This design was run with modified .lib files in place of the original ASAP7 PDK's. Gate delays, capacitances and power were changed (see the excerpt below), so these are not the results of the original ASAP7. The PDK's .lef, .gds and wire RC files are unchanged.

## src/rtl/alarm_demux8.sv

```systemverilog
// alarm_demux8: receive side of the 8-zone time-multiplexed alarm line.
// Tracks the scanner's slot number, checks framing against SYNC and publishes
// a full 8-bit zone vector once per frame.
// Optional feature: define ALARM_DEMUX_STICKY_EN to build the per-zone sticky
// alarm register (cleared by ack). Without it, sticky is tied to 0.
module alarm_demux8 (
  input  logic       clk,
  input  logic       rst_n,
  input  logic       en,
  input  logic       sync,
  input  logic       alarm,
  input  logic [7:0] ack,
  output logic [2:0] sel,
  output logic [7:0] zone,
  output logic       frame_valid,
  output logic       sync_err,
  output logic       locked,
  output logic [7:0] sticky
);

  typedef enum logic [0:0] {StHunt, StRun} state_e;

  state_e     state_q;
  logic [6:0] shadow_q;
  logic [2:0] sel_q;
  logic [7:0] zone_q;
  logic       frame_valid_q;
  logic       sync_err_q;
  logic       locked_q;

  // Frame commit: slot 7 sampled in RUN without an early SYNC.
  logic       commit;
  logic [7:0] new_zone;

  // Decode the commit condition and the vector it would publish.
  always_comb begin
    commit   = en && (state_q == StRun) && (sel_q == 3'd7) && !sync;
    new_zone = {alarm, shadow_q};
  end

  // Framing FSM with capture shadow and all registered outputs.
  always_ff @(posedge clk or negedge rst_n) begin
    if (!rst_n) begin
      state_q       <= StHunt;
      shadow_q      <= '0;
      sel_q         <= '0;
      zone_q        <= '0;
      frame_valid_q <= 1'b0;
      sync_err_q    <= 1'b0;
      locked_q      <= 1'b0;
    end else begin
      // Pulses are single-cycle by default.
      frame_valid_q <= 1'b0;
      sync_err_q    <= 1'b0;
      if (en) begin
        unique case (state_q)
          StHunt: begin
            // Non-SYNC samples are silently dropped while hunting.
            if (sync) begin
              shadow_q[0] <= alarm;
              sel_q       <= 3'd1;
              state_q     <= StRun;
              locked_q    <= 1'b1;
            end
          end
          StRun: begin
            if (sel_q == 3'd0) begin
              if (sync) begin
                shadow_q[0] <= alarm;
                sel_q       <= 3'd1;
              end else begin
                // Missing SYNC at the frame boundary: lose lock, keep zone.
                sync_err_q <= 1'b1;
                state_q    <= StHunt;
                locked_q   <= 1'b0;
              end
            end else if (sync) begin
              // Early SYNC: drop the partial frame and restart at slot 0.
              sync_err_q  <= 1'b1;
              shadow_q[0] <= alarm;
              sel_q       <= 3'd1;
            end else if (sel_q == 3'd7) begin
              // Slot 7 goes straight into zone; shadow only holds 0..6.
              zone_q        <= new_zone;
              frame_valid_q <= 1'b1;
              sel_q         <= 3'd0;
            end else begin
              shadow_q[sel_q] <= alarm;
              sel_q           <= sel_q + 3'd1;
            end
          end
          default: begin
            state_q  <= StHunt;
            locked_q <= 1'b0;
            sel_q    <= '0;
          end
        endcase
      end
    end
  end

`ifdef ALARM_DEMUX_STICKY_EN
  logic [7:0] sticky_q;
  logic [7:0] sticky_d;

  // New alarms are OR-ed in after the clear so a same-cycle set wins over ack.
  always_comb begin
    sticky_d = sticky_q & ~ack;
    if (commit) begin
      sticky_d = sticky_d | new_zone;
    end
  end

  // Sticky register update.
  always_ff @(posedge clk or negedge rst_n) begin
    if (!rst_n) begin
      sticky_q <= '0;
    end else begin
      sticky_q <= sticky_d;
    end
  end

  assign sticky = sticky_q;
`else
  // Feature absent: ack and the commit decode have no load.
  logic unused_sticky_inputs;
  assign unused_sticky_inputs = ^{ack, commit, new_zone};
  assign sticky = '0;
`endif

  assign sel         = sel_q;
  assign zone        = zone_q;
  assign frame_valid = frame_valid_q;
  assign sync_err    = sync_err_q;
  assign locked      = locked_q;

endmodule

```

## config.mk

```make
export PLATFORM = asap7
export DESIGN_NAME = alarm_demux8
export DESIGN_NICKNAME = d
export VERILOG_FILES = /design/src/rtl/alarm_demux8.sv
export SDC_FILE = /design/constraint.sdc
export NUM_CORES = 1
export LEC_CHECK = 0
export BC_NLDM_LIB_FILES = /design/modified/asap7sc7p5t_AO_RVT_FF_nldm_211120.lib /design/modified/asap7sc7p5t_INVBUF_RVT_FF_nldm_220122.lib /design/modified/asap7sc7p5t_OA_RVT_FF_nldm_211120.lib /design/modified/asap7sc7p5t_SIMPLE_RVT_FF_nldm_211120.lib /design/modified/asap7sc7p5t_SEQ_RVT_FF_nldm_220123.lib
export BUFFER_PORTS_ARGS = -buffer_cell BUFx2_ASAP7_75t_R
export CAP_MARGIN = 40
export CORE_UTILIZATION = 55
export CORNER = BC
export DETAILED_ROUTE_END_ITERATION = 12
export PLACE_DENSITY = 0.83
export SYNTH_ARGS = -nofsm -noshare
export SYNTH_HDL_FRONTEND = slang
export SYNTH_SLANG_ARGS = --single-unit
```

## constraint.sdc

```tcl
# times in ps, capacitances in fF
create_clock -name clk -period 470 [get_ports clk]
set_input_delay 70.5 -clock clk [delete_from_list [all_inputs] [get_ports clk]]
set_output_delay 70.5 -clock clk [all_outputs]
set_load 3 [all_outputs]
```

## asap7_excerpts/config.mk

```make
# From asap7/config.mk (excerpt)
# The design's config.mk overrides what is set with ?=.
export DONT_USE_CELLS          = *x1p*_ASAP7* *xp*_ASAP7*
export DONT_USE_CELLS          += SDF* ICG*
export PLACE_DENSITY ?= 0.60
export MIN_ROUTING_LAYER       ?= M2
export MIN_CLK_ROUTING_LAYER   ?= M4
export MAX_ROUTING_LAYER       ?= M7
```

## asap7_excerpts/tech.lef

```lef
# From asap7/lef/asap7_tech_1x_201209.lef (excerpt)
LAYER M1
  TYPE ROUTING ;
  DIRECTION VERTICAL ;
  PITCH 0.036 ;
  WIDTH 0.018 ;
END M1
LAYER M2
  TYPE ROUTING ;
  DIRECTION HORIZONTAL ;
  WIDTH 0.018 ;
  PITCH 0.045 0.036 ;
END M2
LAYER M3
  TYPE ROUTING ;
  DIRECTION VERTICAL ;
  PITCH 0.036 ;
  WIDTH 0.018 ;
END M3
LAYER M4
  TYPE ROUTING ;
  DIRECTION HORIZONTAL ;
  PITCH 0.048 ;
  WIDTH 0.024 ;
END M4
LAYER M5
  TYPE ROUTING ;
  DIRECTION VERTICAL ;
  PITCH 0.048 ;
  WIDTH 0.024 ;
END M5
LAYER M6
  TYPE ROUTING ;
  DIRECTION HORIZONTAL ;
  PITCH 0.064 ;
  WIDTH 0.032 ;
END M6
LAYER M7
  TYPE ROUTING ;
  DIRECTION VERTICAL ;
  PITCH 0.064 ;
  WIDTH 0.032 ;
  TYPE ROUTING ;
  DIRECTION VERTICAL ;
END M7
# From asap7/lef/asap7sc7p5t_28_R_1x_220121a.lef (excerpt)
SITE asap7sc7p5t
  CLASS CORE ;
  SIZE 0.054 BY 0.270 ;
END asap7sc7p5t
```

## asap7_excerpts/setRC.tcl

```tcl
# From asap7/setRC.tcl (excerpt)
# Resistance in kohm and capacitance in fF, per um of wire. Final timing uses extracted values instead.
set_layer_rc -layer M2 -resistance 4.62311E-02 -capacitance 1.84542E-01
set_layer_rc -layer M3 -resistance 3.63251E-02 -capacitance 1.53955E-01
set_layer_rc -layer M4 -resistance 2.03083E-02 -capacitance 1.89434E-01
set_layer_rc -layer M5 -resistance 1.93005E-02 -capacitance 1.71593E-01
set_layer_rc -layer M6 -resistance 1.18619E-02 -capacitance 1.76146E-01
set_layer_rc -layer M7 -resistance 1.25311E-02 -capacitance 1.47030E-01
set_wire_rc -signal -resistance 3.23151E-02 -capacitance 1.73323E-01
set_wire_rc -clock -resistance 5.13971E-02 -capacitance 1.44549E-01
```

## asap7_excerpts/modified/cells.lib

```liberty
/* modified .lib (not the original values) */
/* Excerpt of the modified library that the flow read. It holds, for a selection of cell families,
   the type with the most instances after synthesis of the first run. Some cells of the worst setup
   path after synthesis of the first run are included. Some of that path's arcs have their delay
   table, with only the index points near the path's slews and loads. Of an arc's conditions, only
   those that set its delay on the path are kept. The other tables are samples, cut to their first
   index points. Units and nominal conditions, the same in each file, are given once. Other cells,
   attributes and tables are omitted. */
/* /design/modified/asap7sc7p5t_AO_RVT_FF_nldm_211120.lib (modified) */
library (asap7sc7p5t_AO_RVT_FF_nldm_211120) {
  delay_model : table_lookup;
  capacitive_load_unit (1,ff);
  leakage_power_unit : "1pW";
  time_unit : "1ps";
  voltage_unit : "1V";
  nom_voltage : 0.77;
  lu_table_template (delay_template_7x7_x1) {
    variable_1 : input_net_transition;
    variable_2 : total_output_net_capacitance;
  }
  cell (AOI21x1_ASAP7_75t_R) {
    area : 0.11664;
    leakage_power () {
      value : 45.2439;
    }
    pin (Y) {
      direction : output;
      function : "(!A1 * !B) + (!A2 * !B)";
      timing () {
        related_pin : "B";
        timing_sense : negative_unate;
        timing_type : combinational;
        when : "(A1 * !A2)";
        cell_rise (delay_template_7x7_x1) {
          index_1 ("5, 10");
          index_2 ("0.36, 0.72, 1.44");
          values ( \
            "9.21514, 10.6039, 13.2584", \
            "11.27, 12.6624, 15.3476" \
          );
        }
      }
    }
    pin (A1) {
      direction : input;
      capacitance : 1.30178;
      rise_capacitance : 1.28444;
      fall_capacitance : 1.30178;
    }
    pin (A2) {
      direction : input;
      capacitance : 1.14426;
      rise_capacitance : 1.14328;
      fall_capacitance : 1.14426;
    }
    pin (B) {
      direction : input;
      capacitance : 1.3037;
      rise_capacitance : 1.3037;
      fall_capacitance : 1.30109;
    }
  }
}
/* /design/modified/asap7sc7p5t_INVBUF_RVT_FF_nldm_220122.lib (modified) */
library (asap7sc7p5t_INVBUF_RVT_FF_nldm_211120) {
  lu_table_template (delay_template_7x7_x1) {
    variable_1 : input_net_transition;
    variable_2 : total_output_net_capacitance;
  }
  power_lut_template (power_template_7x7_x1) {
    variable_1 : input_transition_time;
    variable_2 : total_output_net_capacitance;
  }
  cell (BUFx12f_ASAP7_75t_R) {
    area : 0.26244;
    pin (Y) {
      direction : output;
      function : "A";
      timing () {
        related_pin : "A";
        timing_sense : positive_unate;
        timing_type : combinational;
        cell_fall (delay_template_7x7_x1) {
          index_1 ("10, 20, 40");
          index_2 ("5.76, 11.52, 23.04");
          values ( \
            "24.3844, 27.4613, 32.6299", \
            "29.6819, 32.7825, 37.9817", \
            "37.3548, 40.6143, 45.9856" \
          );
        }
      }
    }
    pin (A) {
      direction : input;
      capacitance : 2.41963;
      rise_capacitance : 2.41963;
      fall_capacitance : 2.41513;
    }
  }
  cell (BUFx2_ASAP7_75t_R) {
    area : 0.0729;
    leakage_power () {
      value : 41.7497;
    }
    pin (Y) {
      direction : output;
      function : "A";
    }
    pin (A) {
      direction : input;
      capacitance : 0.536649;
      rise_capacitance : 0.536649;
      fall_capacitance : 0.536337;
    }
  }
  cell (INVx1_ASAP7_75t_R) {
    area : 0.04374;
    leakage_power () {
      value : 26.4191;
    }
    pin (Y) {
      direction : output;
      function : "!A";
      timing () {
        related_pin : "A";
        timing_sense : negative_unate;
        timing_type : combinational;
        cell_rise (delay_template_7x7_x1) {
          index_1 ("5, 10");
          index_2 ("0.72, 1.44, 2.88");
          values ( \
            "7.82505, 10.8004, 16.6267", \
            "10.0519, 13.3341, 19.1341" \
          );
        }
      }
      internal_power () {
        related_pin : "A";
        rise_power (power_template_7x7_x1) {
          index_1 ("5, 10, 20");
          index_2 ("0.72, 1.44");
          values ( \
            "0.0967907, 0.0996855", \
            "0.0931928, 0.094935", \
            "0.0944496, 0.0951303" \
          );
        }
      }
    }
    pin (A) {
      direction : input;
      capacitance : 0.717902;
      rise_capacitance : 0.717862;
      fall_capacitance : 0.717902;
    }
  }
}
/* /design/modified/asap7sc7p5t_OA_RVT_FF_nldm_211120.lib (modified) */
library (asap7sc7p5t_OA_RVT_FF_nldm_211120) {
  lu_table_template (delay_template_7x7_x1) {
    variable_1 : input_net_transition;
    variable_2 : total_output_net_capacitance;
  }
  power_lut_template (power_template_7x7_x1) {
    variable_1 : input_transition_time;
    variable_2 : total_output_net_capacitance;
  }
  cell (OA21x2_ASAP7_75t_R) {
    area : 0.10206;
    leakage_power () {
      value : 52.0929;
    }
    pin (Y) {
      direction : output;
      function : "(A1 * B) + (A2 * B)";
      timing () {
        related_pin : "A1";
        timing_sense : positive_unate;
        timing_type : combinational;
        cell_rise (delay_template_7x7_x1) {
          index_1 ("5, 10, 20");
          index_2 ("1.44, 2.88, 5.76");
          values ( \
            "17.2003, 19.9833, 24.7503", \
            "18.8075, 21.5912, 26.3545", \
            "21.8889, 24.6439, 29.3975" \
          );
        }
      }
      internal_power () {
        related_pin : "B";
        when : "(!A1 * A2)";
        rise_power (power_template_7x7_x1) {
          index_1 ("5, 10");
          index_2 ("1.44, 2.88, 5.76");
          values ( \
            "0.214467, 0.224392, 0.235452", \
            "0.208639, 0.217906, 0.229553" \
          );
        }
      }
    }
    pin (A1) {
      direction : input;
      capacitance : 0.575072;
      rise_capacitance : 0.567412;
      fall_capacitance : 0.575072;
    }
    pin (A2) {
      direction : input;
      capacitance : 0.603096;
      rise_capacitance : 0.603096;
      fall_capacitance : 0.603032;
    }
    pin (B) {
      direction : input;
      capacitance : 0.591779;
      rise_capacitance : 0.591779;
      fall_capacitance : 0.585204;
    }
  }
}
/* /design/modified/asap7sc7p5t_SIMPLE_RVT_FF_nldm_211120.lib (modified) */
library (asap7sc7p5t_SIMPLE_RVT_FF_nldm_250407) {
  lu_table_template (delay_template_7x7) {
    variable_1 : input_net_transition;
    variable_2 : total_output_net_capacitance;
  }
  cell (AND2x4_ASAP7_75t_R) {
    area : 0.1458;
    pin (Y) {
      direction : output;
      function : "(A * B)";
      timing () {
        related_pin : "B";
        timing_sense : positive_unate;
        timing_type : combinational;
        cell_fall (delay_template_7x7) {
          index_1 ("10, 20");
          index_2 ("2.88, 5.76");
          values ( \
            "23.6428, 27.1238", \
            "28.5509, 32.0315" \
          );
        }
      }
    }
    pin (A) {
      direction : input;
      capacitance : 1.12829;
      rise_capacitance : 1.12829;
      fall_capacitance : 1.10568;
    }
    pin (B) {
      direction : input;
      capacitance : 1.0873;
      rise_capacitance : 1.08537;
      fall_capacitance : 1.0873;
    }
  }
  cell (AND3x1_ASAP7_75t_R) {
    area : 0.08748;
    cell_leakage_power : 53.5203;
    leakage_power () {
      value : 53.5203;
    }
    pin (Y) {
      direction : output;
      function : "(A * B * C)";
    }
    pin (A) {
      direction : input;
      capacitance : 0.653322;
      rise_capacitance : 0.652422;
      fall_capacitance : 0.653322;
    }
    pin (B) {
      direction : input;
      capacitance : 0.612447;
      rise_capacitance : 0.612447;
      fall_capacitance : 0.601276;
    }
    pin (C) {
      direction : input;
      capacitance : 0.645417;
      rise_capacitance : 0.645417;
      fall_capacitance : 0.633478;
    }
  }
  cell (NAND2x1_ASAP7_75t_R) {
    area : 0.08748;
    cell_leakage_power : 41.623;
    leakage_power () {
      value : 41.623;
    }
    pin (Y) {
      direction : output;
      function : "(!A) + (!B)";
      timing () {
        related_pin : "A";
        timing_sense : negative_unate;
        timing_type : combinational;
        cell_rise (delay_template_7x7) {
          index_1 ("5, 10");
          index_2 ("0.72, 1.44, 2.88");
          values ( \
            "8.37534, 10.5378, 14.7412", \
            "10.1455, 12.3209, 16.5529" \
          );
        }
      }
    }
    pin (A) {
      direction : input;
      capacitance : 0.927923;
      rise_capacitance : 0.927923;
      fall_capacitance : 0.898967;
    }
    pin (B) {
      direction : input;
      capacitance : 0.929273;
      rise_capacitance : 0.927888;
      fall_capacitance : 0.929273;
    }
  }
  cell (NOR2x1_ASAP7_75t_R) {
    area : 0.08748;
    cell_leakage_power : 24.7714;
    leakage_power () {
      value : 24.7714;
    }
    pin (Y) {
      direction : output;
      function : "(!A * !B)";
      timing () {
        related_pin : "A";
        timing_sense : negative_unate;
        timing_type : combinational;
        cell_rise (delay_template_7x7) {
          index_1 ("5, 10, 20");
          index_2 ("0.72, 1.44");
          values ( \
            "10.0907, 12.9001", \
            "11.9032, 14.8023", \
            "14.2383, 17.6948" \
          );
        }
      }
    }
    pin (A) {
      direction : input;
      capacitance : 1.11123;
      rise_capacitance : 1.07381;
      fall_capacitance : 1.11123;
    }
    pin (B) {
      direction : input;
      capacitance : 1.12627;
      rise_capacitance : 1.12627;
      fall_capacitance : 1.12427;
    }
  }
  cell (OR2x6_ASAP7_75t_R) {
    area : 0.17496;
    pin (Y) {
      direction : output;
      function : "(A) + (B)";
      timing () {
        related_pin : "B";
        timing_sense : positive_unate;
        timing_type : combinational;
        cell_fall (delay_template_7x7) {
          index_1 ("10, 20");
          index_2 ("2.88, 5.76");
          values ( \
            "21.5426, 23.7628", \
            "24.0997, 26.3146" \
          );
        }
      }
    }
    pin (A) {
      direction : input;
      capacitance : 1.32442;
      rise_capacitance : 1.32442;
      fall_capacitance : 1.32334;
    }
    pin (B) {
      direction : input;
      capacitance : 1.31877;
      rise_capacitance : 1.28921;
      fall_capacitance : 1.31877;
    }
  }
  cell (OR4x1_ASAP7_75t_R) {
    area : 0.10206;
    cell_leakage_power : 38.2425;
    leakage_power () {
      value : 38.2425;
    }
    pin (Y) {
      direction : output;
      function : "(A) + (B) + (C) + (D)";
    }
    pin (A) {
      direction : input;
      capacitance : 0.781747;
      rise_capacitance : 0.781747;
      fall_capacitance : 0.779902;
    }
    pin (B) {
      direction : input;
      capacitance : 0.730238;
      rise_capacitance : 0.716551;
      fall_capacitance : 0.730238;
    }
    pin (C) {
      direction : input;
      capacitance : 0.728677;
      rise_capacitance : 0.713603;
      fall_capacitance : 0.728677;
    }
    pin (D) {
      direction : input;
      capacitance : 0.750227;
      rise_capacitance : 0.733837;
      fall_capacitance : 0.750227;
    }
  }
  cell (TIEHIx1_ASAP7_75t_R) {
    area : 0.04374;
    cell_leakage_power : 0.700525;
    leakage_power () {
      value : 0.700525;
    }
    pin (H) {
      direction : output;
      function : "1";
    }
  }
  cell (XNOR2x2_ASAP7_75t_R) {
    area : 0.16038;
    cell_leakage_power : 67.9206;
    leakage_power () {
      value : 67.9206;
    }
    pin (Y) {
      direction : output;
      function : "(A * B) + (!A * !B)";
      timing () {
        related_pin : "A";
        timing_sense : non_unate;
        timing_type : combinational;
        cell_rise (delay_template_7x7) {
          index_1 ("5, 10");
          index_2 ("1.44, 2.88, 5.76");
          values ( \
            "39.1897, 43.4751, 51.1689", \
            "41.3734, 45.669, 53.3551" \
          );
        }
      }
    }
    pin (A) {
      direction : input;
      capacitance : 0.995661;
      rise_capacitance : 0.989764;
      fall_capacitance : 0.995661;
    }
    pin (B) {
      direction : input;
      capacitance : 0.933193;
      rise_capacitance : 0.933193;
      fall_capacitance : 0.84476;
    }
  }
}
/* /design/modified/asap7sc7p5t_SEQ_RVT_FF_nldm_220123.lib (modified) */
library (asap7sc7p5t_SEQ_RVT_FF_nldm_220123) {
  lu_table_template (delay_template_7x7) {
    variable_1 : input_net_transition;
    variable_2 : total_output_net_capacitance;
  }
  power_lut_template (passive_power_template_7x1) {
    variable_1 : input_transition_time;
  }
  cell (DFFASRHQNx1_ASAP7_75t_R) {
    area : 0.37908;
    leakage_power () {
      value : 91.5221;
    }
    pin (QN) {
      direction : output;
      function : "IQN";
      timing () {
        related_pin : "CLK";
        timing_sense : non_unate;
        timing_type : rising_edge;
        cell_fall (delay_template_7x7) {
          index_1 ("5, 10");
          index_2 ("0.72, 1.44");
          values ( \
            "65.3751, 72.3889", \
            "68.1177, 75.1404" \
          );
        }
      }
    }
    pin (CLK) {
      direction : input;
      capacitance : 0.412585;
      rise_capacitance : 0.412585;
      fall_capacitance : 0.412426;
      internal_power () {
        when : "(!D * !RESETN * !SETN * !QN)";
        rise_power (passive_power_template_7x1) {
          index_1 ("5, 10, 20");
          values ( \
            "0.25422, 0.250542, 0.246979" \
          );
        }
      }
    }
    pin (D) {
      direction : input;
      capacitance : 0.511212;
      rise_capacitance : 0.511212;
      fall_capacitance : 0.508819;
    }
    pin (RESETN) {
      direction : input;
      capacitance : 0.658385;
      rise_capacitance : 0.658385;
      fall_capacitance : 0.656248;
    }
    pin (SETN) {
      direction : input;
      capacitance : 0.954857;
      rise_capacitance : 0.95293;
      fall_capacitance : 0.954857;
    }
    ff (IQN,IQNN) {
      clear : "!SETN";
      clocked_on : "CLK";
      next_state : "!D";
      preset : "!RESETN";
    }
  }
}
```

(results with the modified .lib)
* Word-level counts from Yosys, hierarchy flattened
Cells that the tools add are included.
** Storage, ports and cells
- Bits in registers :: 22
- Bits of input ports :: 13
- Output and inout bits :: 22
- Word-level logic and storage cells :: 55
** Operators by class
- $add $sub $neg :: 1
- Magnitude comparators :: 2
- Equal/unequal tests :: 5
- Mux-type cells :: 29
- Bitwise logic cells :: 4
- Reduce and logical (&&, ||, !) cells :: 6
** Operators by type and width (count)
- 1-bit two-way mux :: 19
- 3-bit two-way mux :: 4
- 5-bit AND reduction :: 2
- 7-bit bitwise mux :: 1
- 1-bit one-hot mux with 2 select lines :: 3
- 3-bit one-hot mux with 2 select lines :: 1
- 3-bit by 4-bit < comparator with 1-bit output (second input constant) :: 1
- 2-bit inequality test (second input constant) :: 2
- 4-bit inequality test (second input constant) :: 1
- 1-bit inverter :: 4
- 4-bit AND reduction :: 1
- 3-bit by 1-bit adder with 3-bit output (second input constant) :: 1
- 1-bit demux with 3-bit select :: 1
- 3-bit equality test (second input constant) :: 1
- 3-bit by 1-bit >= comparator with 1-bit output (second input constant) :: 1
- 3-bit zero test :: 1
- 2-bit by 1-bit inequality test with 1-bit output (second input constant) :: 1
- 2-bit AND reduction :: 1
- 1-bit logical AND :: 1

* Logic depth before layout (Yosys ltp)
Gate-level depths: netlist of the first run.
- Word-level depth :: 9
- Gate-level depth with buffers :: 6
- Mapped depth without buffers :: 4

* Worst setup path before layout of the first run
No wires, ideal clock.
- Path kind :: reg2reg
- From :: register sel_q[2], in the netlist sel[2]
- To :: register zone_q[0], in the netlist zone[0]
- Setup time :: 28.1 ps
- Arrival time :: 246.0 ps
- Data required time :: 441.9 ps
- Setup slack :: 196.0 ps
- Cell stages (with the launch flop) :: 7
- Buffers on the path :: 2
- Period minus slack after synthesis :: 274.0 ps
- Path through :: DFFASRHQNx1 BUFx6f OR2x6 OR5x2 BUFx12f AND2x4 AOI21x1
** Between the ends
- Word-level cells in the longest chain between the ends :: 3
- Elaborated cells between the ends (all ways) :: 4
- Classes of those cells :: 1 x eq/ne; 1 x bitwise; 2 x reduce/logical
** RTL lines
- start, declared :: line 25 : logic [2:0] sel_q;
- start signal, assigned :: line 89 : sel_q <= sel_q + 3'd1;
- 3-bit zero test :: line 67 : if (sel_q == 3'd0) begin
- 1-bit inverter (no source line)
- 5-bit AND reduction (no source line) *
- end signal, assigned :: line 84 : zone_q <= new_zone;
- end, declared :: line 26 : logic [7:0] zone_q;
Mark *: on every way between the ends. The rest lies on a longest branch, timed or not.
A chain may end at the register's enable or synchronous reset.

* Worst setup path after layout of the first run
- From :: register sel_q[1], in the netlist sel[1]
- To :: output port sel[1]
** RTL lines
- end, declared :: line 13 : output logic [2:0] sel,
No word-level cell between the ends.

* Use of the excerpt's cells after synthesis of the first run
** Cells by type
- DFFASRHQNx1 :: count 22, total area 8.340 sq um
- INVx1 :: count 20, total area 0.875 sq um
- OA21x2 :: count 13, total area 1.327 sq um
- BUFx2 :: count 9, total area 0.656 sq um
- NAND2x1 :: count 8, total area 0.700 sq um
- AOI21x1 :: count 4, total area 0.467 sq um
- OR4x1 :: count 4, total area 0.408 sq um
- AND3x1 :: count 4, total area 0.350 sq um
- AND2x4 :: count 3, total area 0.437 sq um
- NOR2x1 :: count 2, total area 0.175 sq um
- BUFx12f :: count 1, total area 0.262 sq um
- OR2x6 :: count 1, total area 0.175 sq um
- XNOR2x2 :: count 1, total area 0.160 sq um
- TIEHIx1 :: count 1, total area 0.044 sq um
- other types (16) :: count 29, total area 2.931 sq um
- all cells :: count 122, total area 17.306 sq um

* Cell delays on the worst setup path before layout of the first run
No wires, ideal clock.
** Launch
- Path kind :: reg2reg
- Clock arrival at the launching flip-flop :: 0.0 ps
** Arcs
- DFFASRHQNx1 :: pins CLK to QN, edges rise to fall, input transition 0.0 ps, load capacitance 1.24 fF, cell delay 67.7 ps, output arrival 67.7 ps
- BUFx6f :: pins A to Y, edges fall to fall, input transition 31.7 ps, load capacitance 5.50 fF, cell delay 36.2 ps, output arrival 103.9 ps
- OR2x6 :: pins B to Y, edges fall to fall, input transition 15.8 ps, load capacitance 2.67 fF, cell delay 22.9 ps, output arrival 126.7 ps
- OR5x2 :: pins E to Y, edges fall to fall, input transition 8.7 ps, load capacitance 4.38 fF, cell delay 50.6 ps, output arrival 177.3 ps
- BUFx12f :: pins A to Y, edges fall to fall, input transition 24.2 ps, load capacitance 8.54 fF, cell delay 32.8 ps, output arrival 210.1 ps
- AND2x4 :: pins B to Y, edges fall to fall, input transition 14.8 ps, load capacitance 1.30 fF, cell delay 24.1 ps, output arrival 234.1 ps
- AOI21x1 :: pins B to Y, edges fall to rise, input transition 9.9 ps, load capacitance 0.51 fF, cell delay 11.8 ps, output arrival 246.0 ps
** At the end point
- Arrival time :: 246.0 ps
- Data required time :: 441.9 ps
- Setup slack :: 196.0 ps

(results with the modified .lib)
==> impl_results.md, run 1 <==
- Final Slew Violations: 0
- Clk_skew: 3.76 ps
- Longest Clk Path Bufs: 2
- Number of global-route vias before repair: 1027
- Worst path top cell family by delay: flip-flops
- Overflow after GRT: 0
- Dpl ws: 170 ps
- Post-route ant nets: 0
- H-tree depth: 1
- Top achievable clock speed: 2760 MHz
- Worst skew pair latency: 59 ps
- Share of cells above drive strength 1: 31.4%
- Type of the worst setup path: reg -> out
- Fin. Hold Viols: 0
- Slowest CP cell: DFFASRHQNx1
- FF+latch count, synth: 22
- TritonCTS buffer count: 3
- Unique masters post-synth: 30
- Pleak: 5.44 nW
- Most common cell in the netlist: DFFASRHQNx1
- FP Rows: 20
- Dominant cell type by area after synthesis: DFFASRHQNx1
- Post-CTS Repair Setup Buffers: 0
- Critical Path Sink Type: output port
- Mean post-synth cell area: 0.142 um2
- Clk sinks: 22
- Asr flop ratio synth: 100%
- Iter 0 DRT Violations: 22
- Area growth from synthesis to layout: 14.3%
- Initial Util: 57.6%
- All-Layer GR Usage: 5.71%
- Final setup vio count: 0
- Setup ws final: 108 ps
- CTS tree: done
- Root Driver: BUFx2
- CP max FO: 9
- Die area: 57.9 um2
- Top_reg_cell synth: DFFASRHQNx1
- Outcome: complete, no violations
- Routability cong.: 0.468
- Core area: 30.0 um2
- DP HPWL: 202 um
- Hold WC Path Type: in -> async
- Peak supply drop: 5.73 mV
- Pwr dens: 13700 nW/um2
- Sequential-to-total area share from yosys stat: 48.2%
- DRC Markers: 0
- Tmin final: 362 ps
- Fin Setup TNS: 0 ps
- CTS clock-pin slew for the worst setup and hold paths: 37 ps
- Critical-path cell list: INVx1, BUFx2
- Synth top area share: 48.2%
- Critical Path RT: 400 ps
- Most instantiated cells after synthesis: DFFASRHQNx1 (22), INVx1 (20), OA21x2 (13)
- Largest net degree at the start of global routing: 23
- Period utilisation layout: 77.0%
- WL final: 258 um
- Ant diodes: 0
- Power Total: 272 uW
- Hold buffers post-CTS: 0
- Crit path arrival time: 291 ps
- Ports: 35
- Synth top area cells: DFFASRHQNx1 (48%), OA21x2 (7.7%), INVx1 (5.1%)
- DIE HEIGHT: 7.61 um
- Max_cap viols: 0
- Drt pass-1 iters: 2
- Nets: 171
- Yosys warning count: 1
- Post-synthesis cell area: 17.3 um2
- DR vias/cell: 5.53
- CP Buf/Inv Count: 2
- First-pass GRT wire length: 442 um
- Worst slew pin tran: 117 ps
- Critical Path Start Type: flip-flop
- Resized cells post-CTS: 0
- Port bufs: 18
- Cells after synthesis: 122
- Die Wd: 7.61 um
- Normalized max-slew margin: 63.3%
- DR vias: 1084
- Routed WL per cell: 1.32 um
- CP max stage delay: 122 ps
- Unrepaired setup endpoints after global routing: no
[kinds of logic after synthesis]
kind of cell	synth area share, %
other cells	0.505
simple gates	21.6
flops	48.2
compound gates	14.2
buf+inv	14.6
xor+xnor	0.927
[flip-flops by register name, summed over array words and instances, names as in the netlist]
register	cells
zone	8
shadow_q	7
sel	3
frame_valid	1
locked	1
state_q	1
sync_err	1
[through the flow]
step	instance area, um2	hold slack, ps	utilization (%)	instances
after detailed placement	19.6	71.3	65.1	193
after global placement	19.6	70.6	65.1	193
after CTS	19.8	4.34	65.9	196
final	19.8	2.37	65.9	196
after floorplan	18.5	40.2	-	150
after global routing	19.8	5.60	65.9	196
[final cells by class]
class	count	area, um2
Inverter	23	1.08
Timing Repair Buffer	18	1.31
Tap cell	40	1.17
Tie cell	30	1.31
Multi-Input combinational cell	60	6.36
Fill cell	170	10.2
Sequential cell	22	8.34
Clock buffer	3	0.219
[metal layers]
metal	up-vias	track usage [%]	routed length, um
M2	578	12.7	95
M4	14	1.77	25
M5	0	2.74	14
M1	426	-	-
M3	66	11.1	123
M7	-	0	0
M6	0	0	0
[worst paths after layout]
check / from / end / slack, ps / cells after the start
max: sel[1] / sel[1] / 108 / 2
min: rst_n / frame_valid / 2 / 1
max reg2reg: state_q / shadow_q[1] / 160 / 4
min reg2reg: shadow_q[5] / zone[5] / 71 / 1
max in group asynchronous: rst_n / sel[0] / 435 / 1
min in group clk: alarm / shadow_q[6] / 36 / 2
[power breakdown]
part / switching [mW] / leakage, nW / internal, mW
Combinational: 0.0660 / 4.12 / 0.0663
Clock: 0.0166 / 0.0626 / 0.00854
Sequential: 0.0311 / 1.26 / 0.0835
Total: 0.114 / 5.44 / 0.158
[cell usage in the layout, fill, tap and decap left out]
master,instances
NAND2x1,8
OR4x1,4
AND3x1,4
INVx2,2
AOI221x1,1
TIEHIx1,22
OR3x1,2
XNOR2x2,1
OA21x2,13
NOR2x1,2
DFFASRHQNx1,22
OR2x4,1
TIELOx1,8
AND2x2,2
AOI21x1,4
AND4x2,2
AND4x1,3
BUFx2,21
AO21x1,4
OR2x6,1
OR5x2,1
INVx4,1
INVx1,20
OA211x2,1
AND2x4,3
OR5x1,3
Power figures use the tool's default switching activity.
==> run 2: changes to the inputs <==
--- a/config.mk
+++ b/config.mk
@@ -8,10 +8,10 @@
 export BC_NLDM_LIB_FILES = /design/modified/asap7sc7p5t_AO_RVT_FF_nldm_211120.lib /design/modified/asap7sc7p5t_INVBUF_RVT_FF_nldm_220122.lib /design/modified/asap7sc7p5t_OA_RVT_FF_nldm_211120.lib /design/modified/asap7sc7p5t_SIMPLE_RVT_FF_nldm_211120.lib /design/modified/asap7sc7p5t_SEQ_RVT_FF_nldm_220123.lib
 export BUFFER_PORTS_ARGS = -buffer_cell BUFx2_ASAP7_75t_R
 export CAP_MARGIN = 40
-export CORE_UTILIZATION = 55
+export CORE_UTILIZATION = 53
 export CORNER = BC
 export DETAILED_ROUTE_END_ITERATION = 12
-export PLACE_DENSITY = 0.83
+export PLACE_DENSITY = 0.8
 export SYNTH_ARGS = -nofsm -noshare
 export SYNTH_HDL_FRONTEND = slang
 export SYNTH_SLANG_ARGS = --single-unit
==> constraint.sdc (replaced) <==
# times in ps, capacitances in fF
create_clock -name clk -period 380 [get_ports clk]
set_input_delay 57 -clock clk [delete_from_list [all_inputs] [get_ports clk]]
set_output_delay 57 -clock clk [all_outputs]
set_load 3 [all_outputs]
(results with the modified .lib)
==> run 2 against run 1 <==
Compared with the run above: non-clock buffer count is 1 higher; clock power grew 37%; clock-buffer cell count stayed put; final cell count up 1.0%; combinational power increased by 24%; final area rose by 0.66%; via count decreased by 0.18%; wire length increased by 6.2%; global-route usage increased by 0.37 points; critical path depth unchanged; worst hold slack gained 4.0 ps.
==> impl_results.md, run 2 (same netlist as run 1, synthesis figures left out) <==
- Hold WC Path Type: in -> async
- WL final: 274 um (+6.2%)
- Final Slew Violations: 0 (unchanged)
- Outcome: complete, no violations
- Resized cells post-CTS: 0 (unchanged)
- Worst path top cell family by delay: flip-flops
- DP HPWL: 215 um (+6.3%)
- Period utilisation layout: 92.8%
- DR vias: 1082 (-0.18%)
- DIE HEIGHT: 7.71 um (+1.4%)
- Fin Setup TNS: 0 ps (unchanged)
- Post-route ant nets: 0 (unchanged)
- M3 Wirelength: 135 um (+9.8%)
- All-Layer GR Usage: 6.08% (+0.37 points)
- Max_cap viols: 0 (unchanged)
- Port bufs: 18 (unchanged)
- TritonCTS buffer count: 3 (unchanged)
- Critical Path Sink Type: output port
- First-pass GRT wire length: 463 um (+4.8%)
- Largest net degree at the start of global routing: 23 (unchanged)
- DR vias/cell: 5.46 (-1.2%)
- Critical Path Start Type: flip-flop
- Clk_skew: 6.23 ps (+2.47 ps)
- Critical Path RT: 323 ps (-77 ps)
- Final setup vio count: 0 (unchanged)
- Core area: 30.6 um2 (+1.9%)
- Fin. Hold Viols: 0 (unchanged)
- Most frequent cells in the layout: BUFx2 (22), DFFASRHQNx1 (22), TIEHIx1 (22)
- Power Total: 341 uW (+25%)
- Largest register FFs: 8 (unchanged)
- Normalized max-slew margin: 62.5% (-0.81 points)
- Drt pass-1 iters: 3 (+1)
- Longest Clk Path Bufs: 2 (unchanged)
- Routability cong.: 0.461 (-1.4%)
- Die area: 59.5 um2 (+2.8%)
- Crit path arrival time: 296 ps (+4 ps)
- Area growth from synthesis to layout: 15.1%
- Non-Filler Instances: 198 (+1.0%)
- FP Rows: 20 (unchanged)
- Critical-path cell list: INVx1, BUFx2
- CTS tree: done
- Clk sinks: 22 (unchanged)
- Iter 0 DRT Violations: 27 (+23%)
- Unrepaired setup endpoints after global routing: no
- CTS clock-pin slew for the worst setup and hold paths: 43 ps (+6 ps)
- M2 Wirelength: 90 um (-5.3%)
- Nets: 172 (+0.58%)
- Slowest CP cell: DFFASRHQNx1
- CP max stage delay: 122 ps (about the same)
- Share of cells above drive strength 1: 32.3% (+0.87 points)
- CP Buf/Inv Count: 2 (unchanged)
- Top achievable clock speed: 2840 MHz
- H-tree depth: 1 (unchanged)
- Worst skew pair latency: 63 ps (+4 ps)
- DRC Markers: 0 (unchanged)
- Filler instances: 186 (+9.4%)
- Pleak: 5.49 nW (+0.87%)
- Routed WL per cell: 1.38 um (+5.1%)
- Post-CTS Repair Setup Buffers: 0 (unchanged)
- CP max FO: 9 (unchanged)
- Number of global-route vias before repair: 1077 (+4.9%)
- Type of the worst setup path: reg -> out
- Worst slew pin tran: 120 ps (+2.58 ps)
- Pwr dens: 17100 nW/um2 (+25%)
- Die Wd: 7.71 um (+1.4%)
- Tmin final: 353 ps
- Ant diodes: 0 (unchanged)
- Ports: 35 (unchanged)
- Dpl cells: 193 (unchanged)
- WL M4: 33 um (+32%)
- Peak supply drop: 8.12 mV (+42%)
- Overflow after GRT: 0 (unchanged)
- Hold buffers post-CTS: 1 (+1)
- Root Driver: BUFx2
- Initial Util: 56.5% (-1.1 points)
## run 2: through the flow
| stage | util, % | setup WS, ps | hold slack (ps) | cell area [um2] |
|---|---|---|---|---|
| detailed placement | 63.9 | 80.1 | 65.1 | 19.6 |
| floorplan | - | 106 | 26.7 | 18.5 |
| global placement | 63.9 | 85.3 | 65.3 | 19.6 |
| finish | 65.0 | 27.3 | 6.35 | 19.9 |
| CTS | 65.0 | 28.6 | 6.55 | 19.9 |
| global route | 65.0 | 19.3 | 5.76 | 19.9 |
## run 2: per-layer routing
| layer | part of all wire, % | up-vias | global-route usage (%) |
|---|---|---|---|
| M1 | - | 429 | - |
| M2 | 33 | 567 | 12.2 |
| M3 | 49 | 70 | 12.0 |
| M4 | 12 | 16 | 2.24 |
| M5 | 5.5 | 0 | 3.58 |
| M6 | 0 | 0 | 0 |
| M7 | 0 | - | 0 |
## run 2: final timing paths
| kind | startpoint | depth (start not counted) | end | slack (ps) |
|---|---|---|---|---|
| setup / recovery | sel[1] | 2 | sel[1] | 27 |
| min in group clk | alarm | 2 | shadow_q[3] | 17 |
| hold reg to reg | shadow_q[5] | 1 | zone[5] | 71 |
| hold / removal | rst_n | 2 | frame_valid | 6 |
| setup reg to reg | state_q | 4 | shadow_q[2] | 63 |
| max in group asynchronous | rst_n | 2 | zone[0] | 340 |
## run 2: layout make-up
| type | count | area [um2] | share of cell area [%] |
|---|---|---|---|
| multi-input cells | 60 | 6.36 | 31.9 |
| clock buffers | 3 | 0.219 | 1.10 |
| clock inverters | 1 | 0.0583 | 0.293 |
| inverters | 23 | 1.08 | 5.42 |
| flip-flops and latches | 22 | 8.34 | 41.9 |
| repair buffers | 19 | 1.39 | 6.95 |
| tie cells | 30 | 1.31 | 6.59 |
| well taps | 40 | 1.17 | 5.86 |
## run 2: power breakdown
group	switching, mW	internal (mW)	total, mW	leakage (nW)
combinational	0.0822	0.0821	0.164	4.14
clock	0.0231	0.0112	0.0343	0.0890
sequential	0.0390	0.103	0.142	1.26
total	0.144	0.197	0.341	5.49
==> run 3: changes to the inputs <==
--- a/config.mk
+++ b/config.mk
@@ -12,6 +12,7 @@
 export CORNER = BC
 export DETAILED_ROUTE_END_ITERATION = 12
 export PLACE_DENSITY = 0.8
+export SETUP_SLACK_MARGIN = 50.0
 export SYNTH_ARGS = -nofsm -noshare
 export SYNTH_HDL_FRONTEND = slang
 export SYNTH_SLANG_ARGS = --single-unit
(results with the modified .lib)
==> run 3 against run 2 <==
Compared with the run above: clock power barely moved; critical endpoint is now shadow_q[1]; critical path depth rose by 2; flip-flop and latch count did not move; worst setup slack improved by 38 ps; largest cell class unchanged.
==> impl_results.md, run 3 (same netlist as run 1, synthesis figures left out) <==
- Outcome: complete, no violations
- DR vias/cell: 5.57 (+1.9%)
- Fin Setup TNS: 0 ps (unchanged)
- CP Buf/Inv Count: 1 (-1)
- Design area: 20.4 um2 (+2.6%)
- Drt pass-1 iters: 4 (+1)
- CP max stage delay: 123 ps (+2 ps)
- Area of the multi-input gates: 6.36 um2 (unchanged)
- Area growth from synthesis to layout: 18.1%
- Critical Path Sink Type: flip-flop
- Worst path top cell family by delay: flip-flops
- Peak supply drop: 8.65 mV (+6.6%)
- Share of cells above drive strength 1: 34.8% (+2.5 points)
- Longest Clk Path Bufs: 2 (unchanged)
- Root Driver: BUFx2
- CP max FO: 9 (unchanged)
- Worst slew pin tran: 102 ps (-18.1 ps)
- Max_cap viols: 0 (unchanged)
- Post-route ant nets: 0 (unchanged)
- Critical Path RT: 422 ps (+99 ps)
- Worst skew pair latency: 63 ps (about the same)
- Routability cong.: 0.461 (unchanged)
- Filler instances: 189 (+1.6%)
- Final Slew Violations: 0 (unchanged)
- Number of global-route vias before repair: 1111 (+3.2%)
- Iter 0 DRT Violations: 23 (-15%)
- Tmin final: 315 ps (-37.6 ps)
- Nets: 178 (+3.5%)
- Type of the worst setup path: reg -> reg
- Most frequent cells in the layout: BUFx2 (22), DFFASRHQNx1 (22), TIEHIx1 (22)
- Resized cells post-CTS: 0 (unchanged)
- Crit path arrival time: 357 ps (+62 ps)
- Overflow after GRT: 0 (unchanged)
- FP Rows: 20 (unchanged)
- Routed WL per cell: 1.42 um (+2.7%)
- Flop-to-flop setup slack: 65 ps (+2 ps)
- All-Layer GR Usage: 6.34% (+0.26 points)
- Core area: 30.6 um2 (unchanged)
- Largest register FFs: 8 (unchanged)
- Largest net degree at the start of global routing: 23 (unchanged)
- CTS tree: done
- Area of placed instances: 19.6 um2 (unchanged)
- Clk_skew: 6.14 ps (-0.0929 ps)
- DRC Markers: 0 (unchanged)
- Critical-path cell list: INVx1, AND3x1, AND4x2, OA21x2
- Die Wd: 7.71 um (unchanged)
- DR vias: 1136 (+5.0%)
- H-tree depth: 1 (unchanged)
- WL final: 290 um (+5.8%)
- First-pass GRT wire length: 481 um (+3.9%)
- Ports: 35 (unchanged)
- Fin. Hold Viols: 0 (unchanged)
- Die area: 59.5 um2 (unchanged)
- Reg area: 8.34 um2 (unchanged)
- CTS clock-pin slew for the worst setup and hold paths: 44 ps (about the same)
- Pleak: 5.75 nW (+4.8%)
- TritonCTS buffer count: 3 (unchanged)
- Ant diodes: 0 (unchanged)
- Normalized max-slew margin: 68.1% (+5.7 points)
- Initial Util: 56.5% (unchanged)
- Port bufs: 18 (unchanged)
- Pwr dens: 17400 nW/um2 (+1.6%)
- Period utilisation layout: 82.9% (-9.9 points)
- Critical Path Start Type: flip-flop
- Final setup vio count: 0 (unchanged)
- Slowest CP cell: DFFASRHQNx1
- DIE HEIGHT: 7.71 um (unchanged)
- DP HPWL: 215 um (unchanged)
- Unrepaired setup endpoints after global routing: no
- Hold WC Path Type: in -> async
- Power Total: 356 uW (+4.3%)
- Top achievable clock speed: 3170 MHz (+12%)
- Clk sinks: 22 (unchanged)
-- run 3: cell count changes in the layout (fill, tap and decap cells not counted) --
cell   previous run  this run
BUFx3             0         6
-- run 3: timing repair --
item                                    CTS  global route
setup buffers                             3             3
hold buffers                              1             0
endpoints found under the setup margin    2             1
hold endpoints to repair                 22             0
-- run 3: worst register-to-register path: cells and delay by family (launching register included) --
family | cells | stage delay (ps)
AOI/OAI and AO/OA | 1 | 18
DFF | 1 | 123
buffers and inverters | 1 | 62
and+or+nand+nor | 2 | 91
-- run 3: per-layer routing --
metal	wire length, um	GRT usage [%]	part of all wire, %
M2	95	12.6	33
M3	150	12.9	52
M4	30	2.24	10
M5	14	3.51	4.8
M6	0	0	0
M7	0	0	0
-- run 3: cell type report --
type                       instances  share of cell area, %
timing repair buffer              25                   9.34
tap                               40                   5.71
tie                               30                   6.42
clock buffer                       3                   1.07
clock inverter                     1                  0.285
multi-input combinational         60                   31.1
sequential                        22                   40.8
inverter                          23                   5.28
-- run 3: power by group --
| group | internal [mW] | total [mW] | leakage [nW] | switching (mW) |
|---|---|---|---|---|
| combinational | 0.0930 | 0.189 | 4.40 | 0.0964 |
| sequential | 0.103 | 0.132 | 1.26 | 0.0284 |
| clock | 0.0112 | 0.0346 | 0.0890 | 0.0234 |
| total | 0.207 | 0.356 | 5.75 | 0.148 |
-- run 3: through the flow --
stage	hold WS [ps]	util, %	setup WS, ps	std cells
floorplan	26.7	-	106	150
global placement	65.3	63.9	85.3	193
detailed placement	65.1	63.9	80.1	193
CTS	6.55	65.9	54.5	201
global route	5.76	66.8	59.1	204
finish	7.14	66.8	64.9	204
-- run 3: final timing paths --
kind | start | to | cells past startpoint
setup / recovery | state_q | shadow_q[1] | 4
hold / removal | rst_n | frame_valid | 2
setup reg to reg | state_q | shadow_q[1] | 4
hold reg to reg | shadow_q[5] | zone[5] | 1
max in group asynchronous | rst_n | locked | 2
min in group clk | alarm | shadow_q[3] | 2
